[src/rtl/beat_control_alu.sv]
// beat_control_alu: SAP-style execution core combining the six-state timing ring,
// the opcode decoder that drives every W-bus strobe, and the accumulator/adder datapath.
module beat_control_alu (
    input  logic       clk,
    input  logic       reset,
    input  logic [3:0] operate_code,
    input  logic [7:0] bus_in,
    output logic [7:0] bus_out,
    output logic       bus_oe,
    output logic       t0,
    output logic       t1,
    output logic       t2,
    output logic       t3,
    output logic       t4,
    output logic       t5,
    output logic       lp,
    output logic       ep,
    output logic       lm,
    output logic       epr,
    output logic       li,
    output logic       ei,
    output logic       la,
    output logic       ea,
    output logic       n,
    output logic       ev,
    output logic       lb,
    output logic       lo,
    output logic       cout,
    output logic [7:0] a_reg
);
    localparam logic [3:0] OP_LDA = 4'h0;
    localparam logic [3:0] OP_ADD = 4'h1;
    localparam logic [3:0] OP_SUB = 4'h2;
    localparam logic [3:0] OP_OUT = 4'hE;
    localparam logic [3:0] OP_HLT = 4'hF;

    typedef enum logic [5:0] {
        ST_T0 = 6'b000001,
        ST_T1 = 6'b000010,
        ST_T2 = 6'b000100,
        ST_T3 = 6'b001000,
        ST_T4 = 6'b010000,
        ST_T5 = 6'b100000
    } ring_e;

    ring_e      ring_q, ring_d;
    logic       halt_q, halt_d;
    logic [7:0] a_q, a_d;
    logic [7:0] b_q, b_d;
    logic [7:0] addend_s;
    logic [8:0] sum_s;
    logic [5:0] ring_vec_s;

    // State registers: ring, halt flag, A and B.
    always_ff @(posedge clk or posedge reset) begin
        if (reset) begin
            ring_q <= ST_T0;
            halt_q <= 1'b0;
            a_q    <= 8'h00;
            b_q    <= 8'h00;
        end else begin
            ring_q <= ring_d;
            halt_q <= halt_d;
            a_q    <= a_d;
            b_q    <= b_d;
        end
    end

    // Ring advance and strobe decode; a set halt flag freezes the ring and silences everything.
    always_comb begin
        ring_d = ring_q;
        halt_d = halt_q;
        lp = 1'b0; ep = 1'b0; lm = 1'b0; epr = 1'b0; li = 1'b0; ei = 1'b0;
        la = 1'b0; ea = 1'b0; n  = 1'b0; ev  = 1'b0; lb = 1'b0; lo = 1'b0;
        if (!halt_q) begin
            case (ring_q)
                ST_T0: begin ep = 1'b1; lm = 1'b1; ring_d = ST_T1; end
                ST_T1: begin epr = 1'b1; li = 1'b1; ring_d = ST_T2; end
                ST_T2: begin lp = 1'b1; ring_d = ST_T3; end
                ST_T3: begin
                    ring_d = ST_T4;
                    case (operate_code)
                        OP_LDA, OP_ADD, OP_SUB: begin ei = 1'b1; lm = 1'b1; end
                        OP_OUT: begin ea = 1'b1; lo = 1'b1; end
                        OP_HLT: begin halt_d = 1'b1; ring_d = ST_T3; end
                        default: ring_d = ST_T4;
                    endcase
                end
                ST_T4: begin
                    ring_d = ST_T5;
                    case (operate_code)
                        OP_LDA: begin epr = 1'b1; la = 1'b1; end
                        OP_ADD, OP_SUB: begin epr = 1'b1; lb = 1'b1; end
                        default: ring_d = ST_T5;
                    endcase
                end
                ST_T5: begin
                    ring_d = ST_T0;
                    case (operate_code)
                        OP_ADD, OP_SUB: begin ev = 1'b1; la = 1'b1; end
                        default: ring_d = ST_T0;
                    endcase
                end
                default: ring_d = ST_T0;
            endcase
            if ((ring_q == ST_T3 || ring_q == ST_T4 || ring_q == ST_T5) &&
                (operate_code == OP_SUB)) begin
                n = 1'b1;
            end else begin
                n = 1'b0;
            end
        end else begin
            ring_d = ring_q;
        end
    end

    // Register load enables.
    always_comb begin
        a_d = la ? bus_in : a_q;
        b_d = lb ? bus_in : b_q;
    end

    // Subtraction as two's complement: invert B and inject n as carry-in.
    always_comb begin
        addend_s = b_q ^ {8{n}};
        sum_s    = {1'b0, a_q} + {1'b0, addend_s} + {8'h00, n};
    end

    // W-bus driver; A onto the bus wins over the adder result.
    always_comb begin
        if (ea) begin
            bus_out = a_q;
        end else if (ev) begin
            bus_out = sum_s[7:0];
        end else begin
            bus_out = 8'h00;
        end
        bus_oe = ea | ev;
    end

    assign ring_vec_s = ring_q;
    assign t0    = ring_vec_s[0];
    assign t1    = ring_vec_s[1];
    assign t2    = ring_vec_s[2];
    assign t3    = ring_vec_s[3];
    assign t4    = ring_vec_s[4];
    assign t5    = ring_vec_s[5];
    assign cout  = sum_s[8];
    assign a_reg = a_q;
endmodule

[config.mk]
export PLATFORM = asap7
export DESIGN_NAME = beat_control_alu
export DESIGN_NICKNAME = d
export VERILOG_FILES = /design/src/rtl/beat_control_alu.sv
export SDC_FILE = /design/constraint.sdc
export NUM_CORES = 1
export LEC_CHECK = 0
export ABC_CLOCK_PERIOD_IN_PS = 952
export BUFFER_PORTS_ARGS = -buffer_cell BUFx2_ASAP7_75t_R
export CAP_MARGIN = 20
export CORE_MARGIN = 1.5
export CORE_UTILIZATION = 26
export CORNER = TC
export CTS_CLUSTER_SIZE = 14
export DETAILED_ROUTE_END_ITERATION = 7
export GPL_TIMING_DRIVEN = 0
export PLACE_DENSITY_LB_ADDON = 0.05
export REMOVE_ABC_BUFFERS = 1
export SLEW_MARGIN = 20
export SYNTH_ARGS = -nofsm -noshare
export SYNTH_HDL_FRONTEND = slang
export SYNTH_SLANG_ARGS = --single-unit
[constraint.sdc]
# times in ps, capacitances in fF
create_clock -name clk -period 952 [get_ports clk]
set_clock_uncertainty 20 [all_clocks]
set_input_delay 142.8 -clock clk [delete_from_list [all_inputs] [get_ports clk]]
set_output_delay 142.8 -clock clk [all_outputs]
set_load 2 [all_outputs]
[asap7_excerpts/config.mk]
# Some lines of asap7/config.mk
# The design's config.mk overrides what is set with ?=.
export DONT_USE_CELLS          = *x1p*_ASAP7* *xp*_ASAP7*
export DONT_USE_CELLS          += SDF* ICG*
export IO_PLACER_H             ?= M4
export IO_PLACER_V             ?= M5
export PLACE_DENSITY ?= 0.60
export MIN_ROUTING_LAYER       ?= M2
export MIN_CLK_ROUTING_LAYER   ?= M4
export MAX_ROUTING_LAYER       ?= M7
[asap7_excerpts/tech.lef]
# Some lines of asap7/lef/asap7_tech_1x_201209.lef
LAYER M2
  TYPE ROUTING ;
  DIRECTION HORIZONTAL ;
  WIDTH 0.018 ;
  PITCH 0.045 0.036 ;
END M2
LAYER M3
  TYPE ROUTING ;
  DIRECTION VERTICAL ;
  PITCH 0.036 ;
  WIDTH 0.018 ;
END M3
LAYER M4
  TYPE ROUTING ;
  DIRECTION HORIZONTAL ;
  PITCH 0.048 ;
  WIDTH 0.024 ;
END M4
LAYER M5
  TYPE ROUTING ;
  DIRECTION VERTICAL ;
  PITCH 0.048 ;
  WIDTH 0.024 ;
END M5
LAYER M6
  TYPE ROUTING ;
  DIRECTION HORIZONTAL ;
  PITCH 0.064 ;
  WIDTH 0.032 ;
END M6
LAYER M7
  TYPE ROUTING ;
  DIRECTION VERTICAL ;
  PITCH 0.064 ;
  WIDTH 0.032 ;
  TYPE ROUTING ;
  DIRECTION VERTICAL ;
END M7
# Some lines of asap7/lef/asap7sc7p5t_28_R_1x_220121a.lef
SITE asap7sc7p5t
  CLASS CORE ;
  SIZE 0.054 BY 0.270 ;
END asap7sc7p5t
[asap7_excerpts/setRC.tcl]
# Some lines of asap7/setRC.tcl
# kohm/um and fF/um, for estimates until the routed wires are extracted.
set_layer_rc -layer M2 -resistance 4.62311E-02 -capacitance 1.84542E-01
set_layer_rc -layer M3 -resistance 3.63251E-02 -capacitance 1.53955E-01
set_layer_rc -layer M4 -resistance 2.03083E-02 -capacitance 1.89434E-01
set_layer_rc -layer M5 -resistance 1.93005E-02 -capacitance 1.71593E-01
set_layer_rc -layer M6 -resistance 1.18619E-02 -capacitance 1.76146E-01
set_layer_rc -layer M7 -resistance 1.25311E-02 -capacitance 1.47030E-01
set_wire_rc -signal -resistance 3.23151E-02 -capacitance 1.73323E-01
set_wire_rc -clock -resistance 5.13971E-02 -capacitance 1.44549E-01
[asap7_excerpts/cells.lib]
/* An excerpt, not the whole library; the values are those that the flow read. It holds, for a
   selection of cell families, the type with the most instances after synthesis of run 1. It also
   covers part of the worst setup path after synthesis of run 1. Delay tables are given for some
   arcs of that path. Where several tables fit an arc's edges, the slowest sets its delay; tables
   that set no delay on this path are left out. Units and nominal conditions, the same in each file,
   are given once. Everything else is left out. */
/* asap7/lib/NLDM/asap7sc7p5t_AO_RVT_TT_nldm_211120.lib.gz */
library (asap7sc7p5t_AO_RVT_TT_nldm_211120) {
  delay_model : table_lookup;
  capacitive_load_unit (1,ff);
  leakage_power_unit : "1pW";
  time_unit : "1ps";
  voltage_unit : "1V";
  nom_temperature : 25;
  nom_voltage : 0.7;
  operating_conditions (PVT_0P7V_25C) {
    process : 1;
    temperature : 25;
    voltage : 0.7;
  }
  lu_table_template (delay_template_7x7_x1) {
    variable_1 : input_net_transition;
    variable_2 : total_output_net_capacitance;
  }
  cell (AO21x1_ASAP7_75t_R) {
    area : 0.08748;
    leakage_power () {
      value : 121.333;
    }
    pin (Y) {
      direction : output;
      function : "(A1 * A2) + (B)";
    }
    pin (A1) {
      direction : input;
      capacitance : 0.556025;
    }
    pin (A2) {
      direction : input;
      capacitance : 0.57002;
    }
    pin (B) {
      direction : input;
      capacitance : 0.570737;
    }
  }
  cell (AO32x1_ASAP7_75t_R) {
    area : 0.11664;
    pin (Y) {
      direction : output;
      function : "(A1 * A2 * A3) + (B1 * B2)";
      timing () {
        related_pin : "B1";
        timing_sense : positive_unate;
        timing_type : combinational;
        when : "(A1 * A2 * !A3 * B2)";
        cell_fall (delay_template_7x7_x1) {
          index_1 ("5, 10, 20, 40, 80, 160, 320");
          index_2 ("0.72, 1.44, 2.88, 5.76, 11.52, 23.04, 46.08");
          values ( \
            "28.1341, 31.5512, 37.2721, 47.3542, 66.3508, 103.86, 178.565", \
            "29.5465, 33.0748, 38.6973, 48.7076, 67.7304, 105.217, 179.944", \
            "32.463, 35.9005, 41.6236, 51.7072, 70.7364, 108.23, 182.956", \
            "38.9899, 42.4135, 48.0494, 58.1368, 77.1739, 114.661, 189.391", \
            "48.9623, 52.5583, 58.47, 68.7545, 87.906, 125.388, 200.053", \
            "62.83, 66.6937, 72.8497, 83.2436, 102.449, 140.196, 214.97", \
            "81.551, 85.9403, 92.5826, 103.306, 122.666, 160.253, 235.285" \
          );
        }
      }
    }
    pin (A1) {
      direction : input;
      capacitance : 0.502399;
    }
    pin (A2) {
      direction : input;
      capacitance : 0.416872;
    }
    pin (A3) {
      direction : input;
      capacitance : 0.465327;
    }
    pin (B1) {
      direction : input;
      capacitance : 0.443051;
    }
    pin (B2) {
      direction : input;
      capacitance : 0.401133;
    }
  }
}
/* asap7/lib/NLDM/asap7sc7p5t_INVBUF_RVT_TT_nldm_220122.lib.gz */
library (asap7sc7p5t_INVBUF_RVT_TT_nldm_211120) {
  lu_table_template (delay_template_7x7_x1) {
    variable_1 : input_net_transition;
    variable_2 : total_output_net_capacitance;
  }
  cell (BUFx2_ASAP7_75t_R) {
    area : 0.0729;
    pin (Y) {
      direction : output;
      function : "A";
      timing () {
        related_pin : "A";
        timing_sense : positive_unate;
        timing_type : combinational;
        cell_rise (delay_template_7x7_x1) {
          index_1 ("5, 10, 20, 40, 80, 160, 320");
          index_2 ("1.44, 2.88, 5.76, 11.52, 23.04, 46.08, 92.16");
          values ( \
            "17.1391, 20.4947, 26.5415, 38.1179, 60.9729, 106.576, 197.685", \
            "18.9382, 22.2233, 28.3809, 39.8884, 62.7182, 108.327, 199.436", \
            "22.2077, 25.515, 31.5351, 43.0399, 65.9169, 111.526, 202.637", \
            "27.6291, 31.04, 37.1229, 48.6769, 71.4952, 117.088, 208.215", \
            "34.9755, 38.488, 44.615, 56.2311, 79.1033, 124.755, 215.846", \
            "44.65, 48.4698, 54.6971, 66.3408, 89.2373, 135.164, 226.117", \
            "56.8816, 61.3067, 67.9985, 79.7046, 102.412, 148.057, 239.265" \
          );
        }
      }
    }
    pin (A) {
      direction : input;
      capacitance : 0.534279;
    }
  }
  cell (INVx1_ASAP7_75t_R) {
    area : 0.04374;
    leakage_power () {
      value : 51.1588;
    }
    pin (Y) {
      direction : output;
      function : "!A";
    }
    pin (A) {
      direction : input;
      capacitance : 0.619928;
    }
  }
}
/* asap7/lib/NLDM/asap7sc7p5t_OA_RVT_TT_nldm_211120.lib.gz */
library (asap7sc7p5t_OA_RVT_TT_nldm_211120) {
  cell (OA21x2_ASAP7_75t_R) {
    area : 0.10206;
    leakage_power () {
      value : 177.822;
    }
    pin (Y) {
      direction : output;
      function : "(A1 * B) + (A2 * B)";
    }
    pin (A1) {
      direction : input;
      capacitance : 0.554684;
    }
    pin (A2) {
      direction : input;
      capacitance : 0.584891;
    }
    pin (B) {
      direction : input;
      capacitance : 0.572654;
    }
  }
}
/* asap7/lib/NLDM/asap7sc7p5t_SEQ_RVT_TT_nldm_220123.lib */
library (asap7sc7p5t_SEQ_RVT_TT_nldm_220123) {
  cell (DFFASRHQNx1_ASAP7_75t_R) {
    area : 0.37908;
    leakage_power () {
      value : 288.555;
    }
    pin (QN) {
      direction : output;
      function : "IQN";
    }
    pin (CLK) {
      direction : input;
      capacitance : 0.462899;
    }
    pin (D) {
      direction : input;
      capacitance : 0.561679;
    }
    pin (RESETN) {
      direction : input;
      capacitance : 0.73979;
    }
    pin (SETN) {
      direction : input;
      capacitance : 1.07945;
    }
    ff (IQN,IQNN) {
      clear : "!SETN";
      clocked_on : "CLK";
      next_state : "!D";
      preset : "!RESETN";
    }
  }
}
/* asap7/lib/NLDM/asap7sc7p5t_SIMPLE_RVT_TT_nldm_211120.lib.gz */
library (asap7sc7p5t_SIMPLE_RVT_TT_nldm_211120) {
  lu_table_template (delay_template_7x7_x1) {
    variable_1 : input_net_transition;
    variable_2 : total_output_net_capacitance;
  }
  cell (NOR3x1_ASAP7_75t_R) {
    area : 0.16038;
    pin (Y) {
      direction : output;
      function : "(!A * !B * !C)";
      timing () {
        related_pin : "C";
        timing_sense : negative_unate;
        timing_type : combinational;
        cell_fall (delay_template_7x7_x1) {
          index_1 ("5, 10, 20, 40, 80, 160, 320");
          index_2 ("0.72, 1.44, 2.88, 5.76, 11.52, 23.04, 46.08");
          values ( \
            "11.7411, 14.3339, 19.2922, 28.8843, 47.8116, 85.3838, 160.303", \
            "13.4164, 16.0082, 21.0258, 30.6595, 49.614, 87.1854, 162.123", \
            "16.862, 19.4781, 24.4035, 34.028, 52.8064, 90.4229, 165.378", \
            "22.7289, 25.9402, 31.5475, 41.219, 59.9413, 97.4665, 172.352", \
            "30.9844, 35.3639, 42.6859, 54.9793, 74.7082, 112.016, 186.539", \
            "42.6988, 48.478, 58.1734, 74.6701, 100.455, 141.363, 215.753", \
            "59.802, 67.2251, 80.3702, 102.63, 137.595, 191.352, 274.536" \
          );
        }
      }
    }
    pin (A) {
      direction : input;
      capacitance : 1.31584;
    }
    pin (B) {
      direction : input;
      capacitance : 1.27821;
    }
    pin (C) {
      direction : input;
      capacitance : 1.2352;
    }
  }
  cell (XNOR2x2_ASAP7_75t_R) {
    area : 0.16038;
    leakage_power () {
      value : 236.537;
    }
    pin (Y) {
      direction : output;
      function : "(A * B) + (!A * !B)";
    }
    pin (A) {
      direction : input;
      capacitance : 0.972655;
    }
    pin (B) {
      direction : input;
      capacitance : 0.940348;
    }
  }
}
======== Word-level counts from Yosys, hierarchy flattened ========
Index checks and enable logic that the tools add are counted.
storage, ports and cells
  logic and storage cells ................. 57
  register bits after elaboration ......... 23
cells by class
  equal/unequal tests ..................... 10
  reductions and logical operators ........ 6
  bitwise logic cells ..................... 2
  muxes and demuxes ....................... 33
  add/subtract/negate cells ............... 2
operator list
  operator                                        count
  one-hot mux 6 bit (5 select lines)              1
  two-way mux 1 bit                               26
  two-way mux 8 bit                               2
  adder 8 x 8 -> 9 bit                            1
  adder 9 x 1 -> 9 bit                            1
  == test 4 bit (second input constant)           2
  bitwise XOR 8 bit                               1
  == test 6 x 1 -> 1 bit (second input constant)  1
  == test 6 x 2 -> 1 bit (second input constant)  1
  == test 6 x 3 -> 1 bit (second input constant)  1
  == test 6 x 4 -> 1 bit (second input constant)  1
  == test 6 x 5 -> 1 bit (second input constant)  1
  == test 6 bit (second input constant)           1
  one-hot mux 1 bit (2 select lines)              3
  two-way mux 5 bit                               1
  == test 4 x 1 -> 1 bit (second input constant)  1
  == test 4 x 2 -> 1 bit (second input constant)  1
  zero test 4 bit                                 1
  OR reduction 3 bit                              1
  logical OR 1 bit                                2
  OR reduction 2 bit                              1
  logical AND 1 bit                               1
  bitwise OR 1 bit                                1

======== Depth between registers and ports, before layout ========
Gate-level depths: netlist of run 1.
  depth in word-level cells ............... 11
  mapped depth ............................ 12
  mapped depth without buffers ............ 10

======== Least setup slack after synthesis of run 1 ========
No wires, ideal clock.
  kind .................................... in2out
  start ................................... input operate_code[1]
  end ..................................... output bus_out[6]
  slack ................................... 305.4 ps
  cell stages on the path ................. 10
  data arrival time ....................... 483.8 ps
  path through ............................ BUFx2 AND5x2 AND2x4 XNOR2x2 AO32x1 OR4x1 OA211x2 XNOR2x1 NOR3x1 AO221x2
on the way
  word-level cells in the longest chain between the ends .. 9
  elaborated cells on any way between the ends .. 18
RTL lines
  what                    RTL line  RTL
  from (decl)             6         input logic [3:0] operate_code,
  == test 4 x 2 -> 1 bit  99, 107
  logical AND 1 bit       106       if ((ring_q == ST_T3 || ring_q == ST_T4 || ring_q == ST_T5) &&
  two-way mux 1 bit       106
  two-way mux 1 bit       75        if (!halt_q) begin
  bitwise XOR 8 bit       125       addend_s = b_q ^ {8{n}};
  adder 8 x 8 -> 9 bit    126       sum_s = {1'b0, a_q} + {1'b0, addend_s} + {8'h00, n};
  adder 9 x 1 -> 9 bit    126
  two-way mux 8 bit       133       end else if (ev) begin
  two-way mux 8 bit *     131       if (ea) begin
  to (decl)               8         output logic [7:0] bus_out,
Every way passes the cells marked *; elsewhere a longest branch is shown, timed or not.

======== Final worst setup path of run 1 ========
  start ................................... register halt_q
  end ..................................... output bus_out[6]
on the way
  word-level cells in the longest chain between the ends .. 6
  elaborated cells on any way between the ends .. 8
RTL lines
  what                    RTL line  RTL
  from (decl)             47        logic halt_q, halt_d;
  from (signal assigned)  63        halt_q <= halt_d;
  two-way mux 1 bit       75
  bitwise XOR 8 bit       125
  adder 8 x 8 -> 9 bit    126
  adder 9 x 1 -> 9 bit    126
  two-way mux 8 bit       133
  two-way mux 8 bit *     131
Marked as above.

======== Use of the excerpt's cells after synthesis of run 1 ========
instances and area
  cell type                      count  area (um^2)
  AO21x1                         34     2.974
  INVx1                          28     1.225
  DFFASRHQNx1                    23     8.719
  OA21x2                         19     1.939
  XNOR2x2                        16     2.566
  BUFx2                          14     1.021
  NOR3x1                         4      0.642
  AO32x1                         1      0.117
  types not in the excerpt (34)  132    15.119
  all cells                      271    34.321

======== Worst setup path after synthesis of run 1, arc by arc ========
No wires, ideal clock.
start of the path
  kind .................................... in2out
  arrival at the input port ............... 142.8 ps
arc by arc
  cell type  timing arc  transitions   input transition (ps)  fanout  load (fF)  arc delay (ps)  arrival at the output (ps)
  BUFx2      A to Y      rise to rise  0.0                    7       5.25       23.6            166.4
  AND5x2     C to Y      rise to rise  26.7                   8       5.95       52.9            219.4
  AND2x4     B to Y      rise to rise  36.1                   8       7.12       32.5            251.8
  XNOR2x2    B to Y      rise to fall  21.2                   5       2.69       41.6            293.5
  AO32x1     B1 to Y     fall to fall  16.3                   2       1.08       33.1            326.6
  OR4x1      D to Y      fall to fall  14.4                   1       0.39       36.6            363.2
  OA211x2    B to Y      fall to fall  11.7                   4       3.59       43.0            406.2
  XNOR2x1    A to Y      fall to rise  22.8                   2       1.70       19.7            425.9
  NOR3x1     C to Y      rise to fall  25.0                   1       0.48       17.4            443.3
  AO221x2    C to Y      fall to fall  16.7                   1       2.00       40.5            483.8
end of the path
  data arrival time ....................... 483.8 ps
  data required time ...................... 789.2 ps
  slack ................................... 305.4 ps

==> flow_summary.json, run 1 <==
{
  "fill_cells": 660,
  "multi_input_area_sq_um": 22.47,
  "cts.path.max_buffers": 2,
  "synth-seq-cells": 23,
  "power_w": 0.0002406,
  "cts.sinks": 23,
  "grt_overflow": 0,
  "insertion_delay_ps": 55,
  "grt_pass1_wl_mm": 1.310,
  "crit_path_end_kind": "primary output",
  "hold_viol_final": 0,
  "vias_per_cell": 6.331,
  "peakVddDrop_mv": 1.074,
  "die_x_microns": 14.49,
  "path_class": "reg -> out",
  "p_int_w": 0.0001372,
  "drt_wl_total_microns": 853,
  "setup_viol": 0,
  "drt_iter0_markers": 73,
  "diodes": 0,
  "fin_cells": 411,
  "tritoncts": "done",
  "core_sq_um": 129.8,
  "yosys_warnings": 1,
  "dp.cells": 407,
  "grt_pass1_vias": 2472,
  "hp-class": "reg -> reg",
  "slowest_delay_ps": 112,
  "drc": 0,
  "layout_min_cycle_time_ps": 722.8,
  "cp-start-kind": "register",
  "clockPowerShare": 0.081,
  "crit_chain": "INVx1 -> OR5x1 -> OA21x2 -> OA21x2 -> OR3x2 -> OR4x1 -> OA211x2 -> XNOR2x1 -> NOR3x1 -> AO221x2 -> BUFx2",
  "avgSynthCellArea_sq_um": 0.1266,
  "port_buffers": 49,
  "first_pass_iters": 3,
  "finalSetupTns_ps": 0,
  "yosys.cell_types.count": 42,
  "post_synth_inst_count": 271,
  "initial_core_util": 0.2644,
  "swShare": 0.4297,
  "vias": 2602,
  "crit_fanout": 14,
  "rsz0062_at_grt": "false",
  "die_area_sq_um": 209.9,
  "p_comb_frac": 0.667,
  "h-tree-depth": 1,
  "post_drt_wl_per_cell_microns": 2.075,
  "slew_headroom": 0.3381,
  "global_route.usage.total": 0.04888,
  "worst_pin_slew_ps": 211.8,
  "cap_violations": 0,
  "cp_common_cell": "OA21x2",
  "globalplace.congestion": 0.5125,
  "regArea_sq_um": 8.719,
  "dp.final_hpwl_microns": 671.2,
  "finalNetCount": 342,
  "slowest_stage": "DFFASRHQNx1",
  "place_ws_ps": 237.4,
  "power_density_nw_per_um2": 5997,
  "cts_resized": 0,
  "die_h_microns": 14.49,
  "grt_max_degree": 24,
  "cts_root_buf": "BUFx4",
  "p_leak_nw": 30.64,
  "worstPathArrival_ps": 560,
  "fmaxAchievable_ghz": 1.384,
  "cts_buffers": 3,
  "io_pins": 50,
  "period_share": 0.7592,
  "p_sw_w": 0.0001034,
  "worst-endpoint-required_ps": 789,
  "setup_ws_ps": 229.2,
  "ys_seq_area_frac": 0.2540,
  "cts_setup_buffers": 0,
  "cts.clk_slew.worst_paths_ps": 27,
  "areaGrowthSynthToFinish_pct": 16.91,
  "postRouteAntennaNets": 0,
  "num_rows": 42,
  "synth.cell_area_sq_um": 34.32,
  "p_seq_frac": 0.252,
  "status": "finished clean",
  "drive_above_1_share": 0.4251,
  "slew_violations": 0,
  "hold_buffers": 0
}
[cells in the mapped netlist]
cell type	number	share of area
AND3x1	15	0.038
AO22x1	3	0.011
NOR2x1	12	0.031
AOI21x1	1	0.0034
TIEHIx1	1	0.0013
AND5x2	2	0.017
DFFASRHQNx1	23	0.25
AND2x4	1	0.0042
AO21x1	34	0.087
OR3x2	1	0.0030
OR3x1	7	0.018
AND4x1	5	0.015
AO32x1	1	0.0034
AO21x2	1	0.0030
NOR3x1	4	0.019
XOR2x1	1	0.0051
AO221x2	1	0.0047
OA221x2	1	0.0068
XOR2x2	7	0.033
OR5x1	2	0.0068
AO211x2	2	0.014
OA211x2	6	0.020
BUFx2	14	0.030
AND5x1	4	0.014
XNOR2x1	1	0.0051
INVx1	28	0.036
OR2x2	7	0.018
OAI21x1	7	0.024
NAND3x1	1	0.0047
AO31x2	1	0.0068
XNOR2x2	16	0.075
NAND2x1	6	0.015
OA21x2	19	0.056
AO221x1	5	0.021
MAJx2	3	0.011
INVx2	3	0.0051
BUFx3	1	0.0025
OR4x1	2	0.0059
AOI211x1	3	0.015
BUFx6f	4	0.017
AND2x2	14	0.036
OA22x2	1	0.0042
[power by group through the flow]
stage | Sequential, W | Combinational (W) | Clock, W
global route | 0.0000624 | 0.000169 | 0.0000212
CTS | 0.0000609 | 0.000162 | 0.0000201
finish | 0.0000608 | 0.000160 | 0.0000195
global placement | 0.0000618 | 0.000162 | 0
floorplan | 0.0000579 | 0.000137 | 0
detailed placement | 0.0000618 | 0.000162 | 0
[routing by layer]
layer  wire length [microns]  vias up  track usage
M1                         -     1034            -
M2                       385     1449       0.1150
M3                       402       86      0.09579
M4                        37       33      0.01202
M5                        28        0      0.01462
M6                         0        0            0
M7                         0        -            0
[through the flow]
stage / cell area (sq um) / hold slack [ps] / utilization
after floorplan: 33.59 / 51.72 / -
after global placement: 39.61 / 57.37 / 0.3051
after detailed placement: 39.61 / 57.84 / 0.3051
after CTS: 40.12 / 56.63 / 0.3091
after global routing: 40.12 / 59.19 / 0.3091
final: 40.12 / 56.42 / 0.3091
[cell families (layout without fill, tap and decap cells)]
kind of cell	Yosys count	count (layout)	share of synthesized area
XOR/XNOR	25	25	0.1177
other	1	23	0.001274
AND/OR/NAND/NOR	83	83	0.2443
AO/OA/AOI/OAI	86	86	0.2812
buffers and inverters	50	84	0.09006
adder cells (fa/ha/maj)	3	3	0.01147
flip-flops	23	23	0.2540
[worst max-delay path, delay by kind of cell, from the launching register on]
kind,cells,cell delay [ps]
flops,1,112
buf+inv,2,69
simple gates,4,160
xor+xnor,1,21
compound gates,4,139
[final timing paths]
path	startpoint	cells past startpoint	slack, ps	endpoint
setup / recovery	halt_q	11	229	bus_out[6]
hold / removal	ring_q[0]	1	56	ring_q[0]
setup reg to reg	ring_q[0]	6	533	a_reg[6]
hold reg to reg	ring_q[0]	1	56	ring_q[0]
max in group asynchronous	reset	2	712	ring_q[0]
min in group asynchronous	reset	2	117	a_reg[6]
[cell type report]
type | instances | share of cell area
Tap cell | 84 | 0.06105
Inverter | 31 | 0.03488
Clock buffer | 4 | 0.01272
Multi-Input combinational cell | 197 | 0.5600
Timing Repair Buffer | 49 | 0.08903
Tie cell | 23 | 0.02507
Sequential cell | 23 | 0.2173
[cells in the final DEF (no fill, tap or decap), types with 12 or more instances in the layout]
master	count
BUFx2	49
NOR2x1	12
OA21x2	19
TIEHIx1	23
AND3x1	15
DFFASRHQNx1	23
XNOR2x2	16
AND2x2	14
AO21x1	34
INVx1	28
Power figures use the tool's default switching activity.
==> run 2, diff against run 1 <==
--- a/config.mk
+++ b/config.mk
@@ -5,7 +5,8 @@
 export SDC_FILE = /design/constraint.sdc
 export NUM_CORES = 1
 export LEC_CHECK = 0
-export ABC_CLOCK_PERIOD_IN_PS = 952
+export ABC_AREA = 1
+export ABC_CLOCK_PERIOD_IN_PS = 750
 export BUFFER_PORTS_ARGS = -buffer_cell BUFx2_ASAP7_75t_R
 export CAP_MARGIN = 20
 export CORE_MARGIN = 1.5
==> constraint.sdc (replaced) <==
# times in ps, capacitances in fF
create_clock -name clk -period 750 [get_ports clk]
set_clock_uncertainty 20 [all_clocks]
set_input_delay 112.5 -clock clk [delete_from_list [all_inputs] [get_ports clk]]
set_output_delay 112.5 -clock clk [all_outputs]
set_load 2 [all_outputs]
==> run 2 against run 1 <==
Setup slack got worse by 160 ps. Via count fell by 13%. Clock power rose by 3%. First-iteration DRC count fell by 52%. Core utilization rose by 1.4 points. Largest cell class unchanged.
==> flow_summary.json, run 2 <==
{
  "status": "finished clean",
  "grt_overflow": 0,
  "slew_violations": 0,
  "h-tree-depth": 1,
  "drt_wl_total_microns": 714,
  "hold_buffers": 0,
  "areaGrowthSynthToFinish_pct": 21.86,
  "finalSetupTns_ps": 0,
  "first_pass_iters": 2,
  "post_drt_wl_per_cell_microns": 1.817,
  "setup_ws_ps": 72.93,
  "die_area_sq_um": 187.9,
  "num_rows": 39,
  "final_core_util": 0.3227,
  "path_class": "reg -> out",
  "worstPathArrival_ps": 545,
  "grt_pass1_vias": 2202,
  "wl_m2_microns": 312,
  "crit_path_end_kind": "primary output",
  "synth_comb_area_leader": "simple AND/OR/NAND/NOR gates",
  "synth_top_area_frac": 0.2924,
  "wl_m3_microns": 339,
  "cts.clk_slew.worst_paths_ps": 26,
  "finalNetCount": 330,
  "globalplace.congestion": 0.5162,
  "peakVddDrop_mv": 1.524,
  "yosysMostFrequentCell": "INVx1",
  "die_x_microns": 13.71,
  "period_share": 0.9028,
  "initial_core_util": 0.2648,
  "drive_above_1_share": 0.2921,
  "worst-endpoint-required_ps": 618,
  "yosys.cell_types.count": 33,
  "slowest_delay_ps": 83,
  "grt_pass1_wl_mm": 1.137,
  "yosys.area_share.simple": 0.3457,
  "crit_chain": "NAND2x2 -> NOR2x2 -> NAND2x2 -> NAND2x2 -> OAI21x1 -> XNOR2x2 -> NOR2x1 -> NOR2x2 -> NAND2x1 -> NOR2x1 -> OAI21x1 -> NOR2x1 -> AO21x2 -> BUFx2",
  "cts.sinks": 23,
  "synth-adder-area-share": 0,
  "synth-seq-cells": 23,
  "p_sw_w": 0.0001120,
  "postRouteAntennaNets": 0,
  "vias_per_cell": 5.768,
  "port_buffers": 49,
  "die_h_microns": 13.71,
  "synth_compound_area_frac": 0.2411,
  "crit_fanout": 14,
  "dp.final_hpwl_microns": 575.1,
  "cp-start-kind": "register",
  "drt_iter0_markers": 35,
  "wl_m4_microns": 37,
  "synth_top_cells_by_count": "INVx1 (33), NOR2x1 (32), AO21x1 (29)",
  "synth.cell_area_sq_um": 29.82,
  "synth_top_area_cell": "DFFASRHQNx1",
  "mostFrequentLayoutCells": "BUFx2 (50), INVx1 (33), NOR2x1 (32)",
  "worst_pin_slew_ps": 203.0,
  "final_common_cell": "BUFx2",
  "core_sq_um": 112.6,
  "layout_min_cycle_time_ps": 677.1,
  "fmaxAchievable_ghz": 1.477,
  "slew_headroom": 0.3657,
  "slowest_stage": "DFFASRHQNx1",
  "synth_area_leaders": "DFFASRHQNx1 (29%), NOR2x1 (9.4%), AO21x1 (8.5%)",
  "tritoncts": "done",
  "hp-class": "reg -> reg",
  "rsz0062_at_grt": "false",
  "global_route.usage.total": 0.04623,
  "whs_ps": 51.49,
  "ys_seq_area_frac": 0.2924,
  "place_ws_ps": 115.6,
  "synthFlopType": "DFFASRHQNx1",
  "diodes": 0,
  "clockPowerShare": 0.087,
  "vias": 2267,
  "drc": 0,
  "synth-xor-area-share": 0.04401,
  "cts_buffers": 3,
  "cts_setup_buffers": 0,
  "swShare": 0.4837,
  "p_int_w": 0.0001195,
  "cts_root_buf": "BUFx4",
  "grt_max_degree": 24,
  "hold_viol_final": 0,
  "setup_viol": 0,
  "async_flop_share": 1.000,
  "post_synth_inst_count": 248,
  "yosys_warnings": 1,
  "cap_violations": 0,
  "p_leak_nw": 27.71,
  "insertion_delay_ps": 54,
  "p_seq_frac": 0.271,
  "power_density_nw_per_um2": 6374,
  "cts.path.max_buffers": 2,
  "avgSynthCellArea_sq_um": 0.1202,
  "io_pins": 50,
  "p_comb_frac": 0.642,
  "cts_resized": 0
}
-- run 2: changes by cell type in the layout (fill, tap and decap cells not counted), sizes merged, moves of 7 or more --
cell and change:
AOI21 +9, NAND2 +25, NOR2 +25, OA21 -17, OAI21 +11, OR2 -7
XNOR2 -14
-- run 2: layer usage --
layer  vias up  part of all wire  global-route usage
M1         913                 -                   -
M2        1240              0.44              0.1074
M3          87              0.47             0.09108
M4          27             0.052             0.01216
M5           0             0.034             0.01376
M6           0                 0                   0
M7           -                 0                   0
-- run 2: logic make-up (layout without fill, tap and decap cells) --
logic type      Yosys count  after routing
xor+xnor                  8              8
flops                    23             23
simple gates            105            105
buf+inv                  43             88
other cells               1             23
compound gates           68             68
-- run 2: area by class of cell --
cell class | instances | area (sq um)
Timing Repair Buffer | 49 | 3.572
Sequential cell | 23 | 8.719
Clock buffer | 4 | 0.3791
Fill cell | 606 | 76.25
Tie cell | 23 | 1.006
Tap cell | 78 | 2.274
Multi-Input combinational cell | 181 | 18.81
Inverter | 35 | 1.575
-- run 2: power by group through the flow --
stage	Combinational, W	Sequential [W]	Clock (W)
2_1_floorplan	0.000126	0.0000621	0
3_3_place_gp	0.000151	0.0000641	0
3_5_place_dp	0.000150	0.0000639	0
4_1_cts	0.000151	0.0000630	0.0000207
5_1_grt	0.000158	0.0000641	0.0000217
6_report	0.000149	0.0000629	0.0000201
-- run 2: path summary, 6_finish.rpt --
path | start | to | slack, ps | depth (start not counted)
max | ring_q[0] | cout | 73 | 14
min | ring_q[0] | ring_q[0] | 51 | 1
max reg2reg | ring_q[0] | a_reg[6] | 328 | 9
min reg2reg | ring_q[0] | ring_q[0] | 51 | 1
max in group asynchronous | reset | ring_q[0] | 545 | 2
min in group asynchronous | reset | a_reg[7] | 85 | 2
-- run 2: worst max-delay path: cells and delay by family, from the launching register on --
| kind | cells | cell delay [ps] |
|---|---|---|
| simple gates | 9 | 189 |
| compound gates | 3 | 133 |
| flops | 1 | 83 |
| xor+xnor | 1 | 56 |
| buf+inv | 1 | 21 |
-- run 2: stage by stage --
step	power [W]	instance area [sq um]	cells
after floorplan	0.0001879	30.11	262
after global placement	0.0002147	35.95	389
after detailed placement	0.0002143	35.95	389
after CTS	0.0002346	36.33	393
after global routing	0.0002438	36.33	393
final	0.0002316	36.33	393
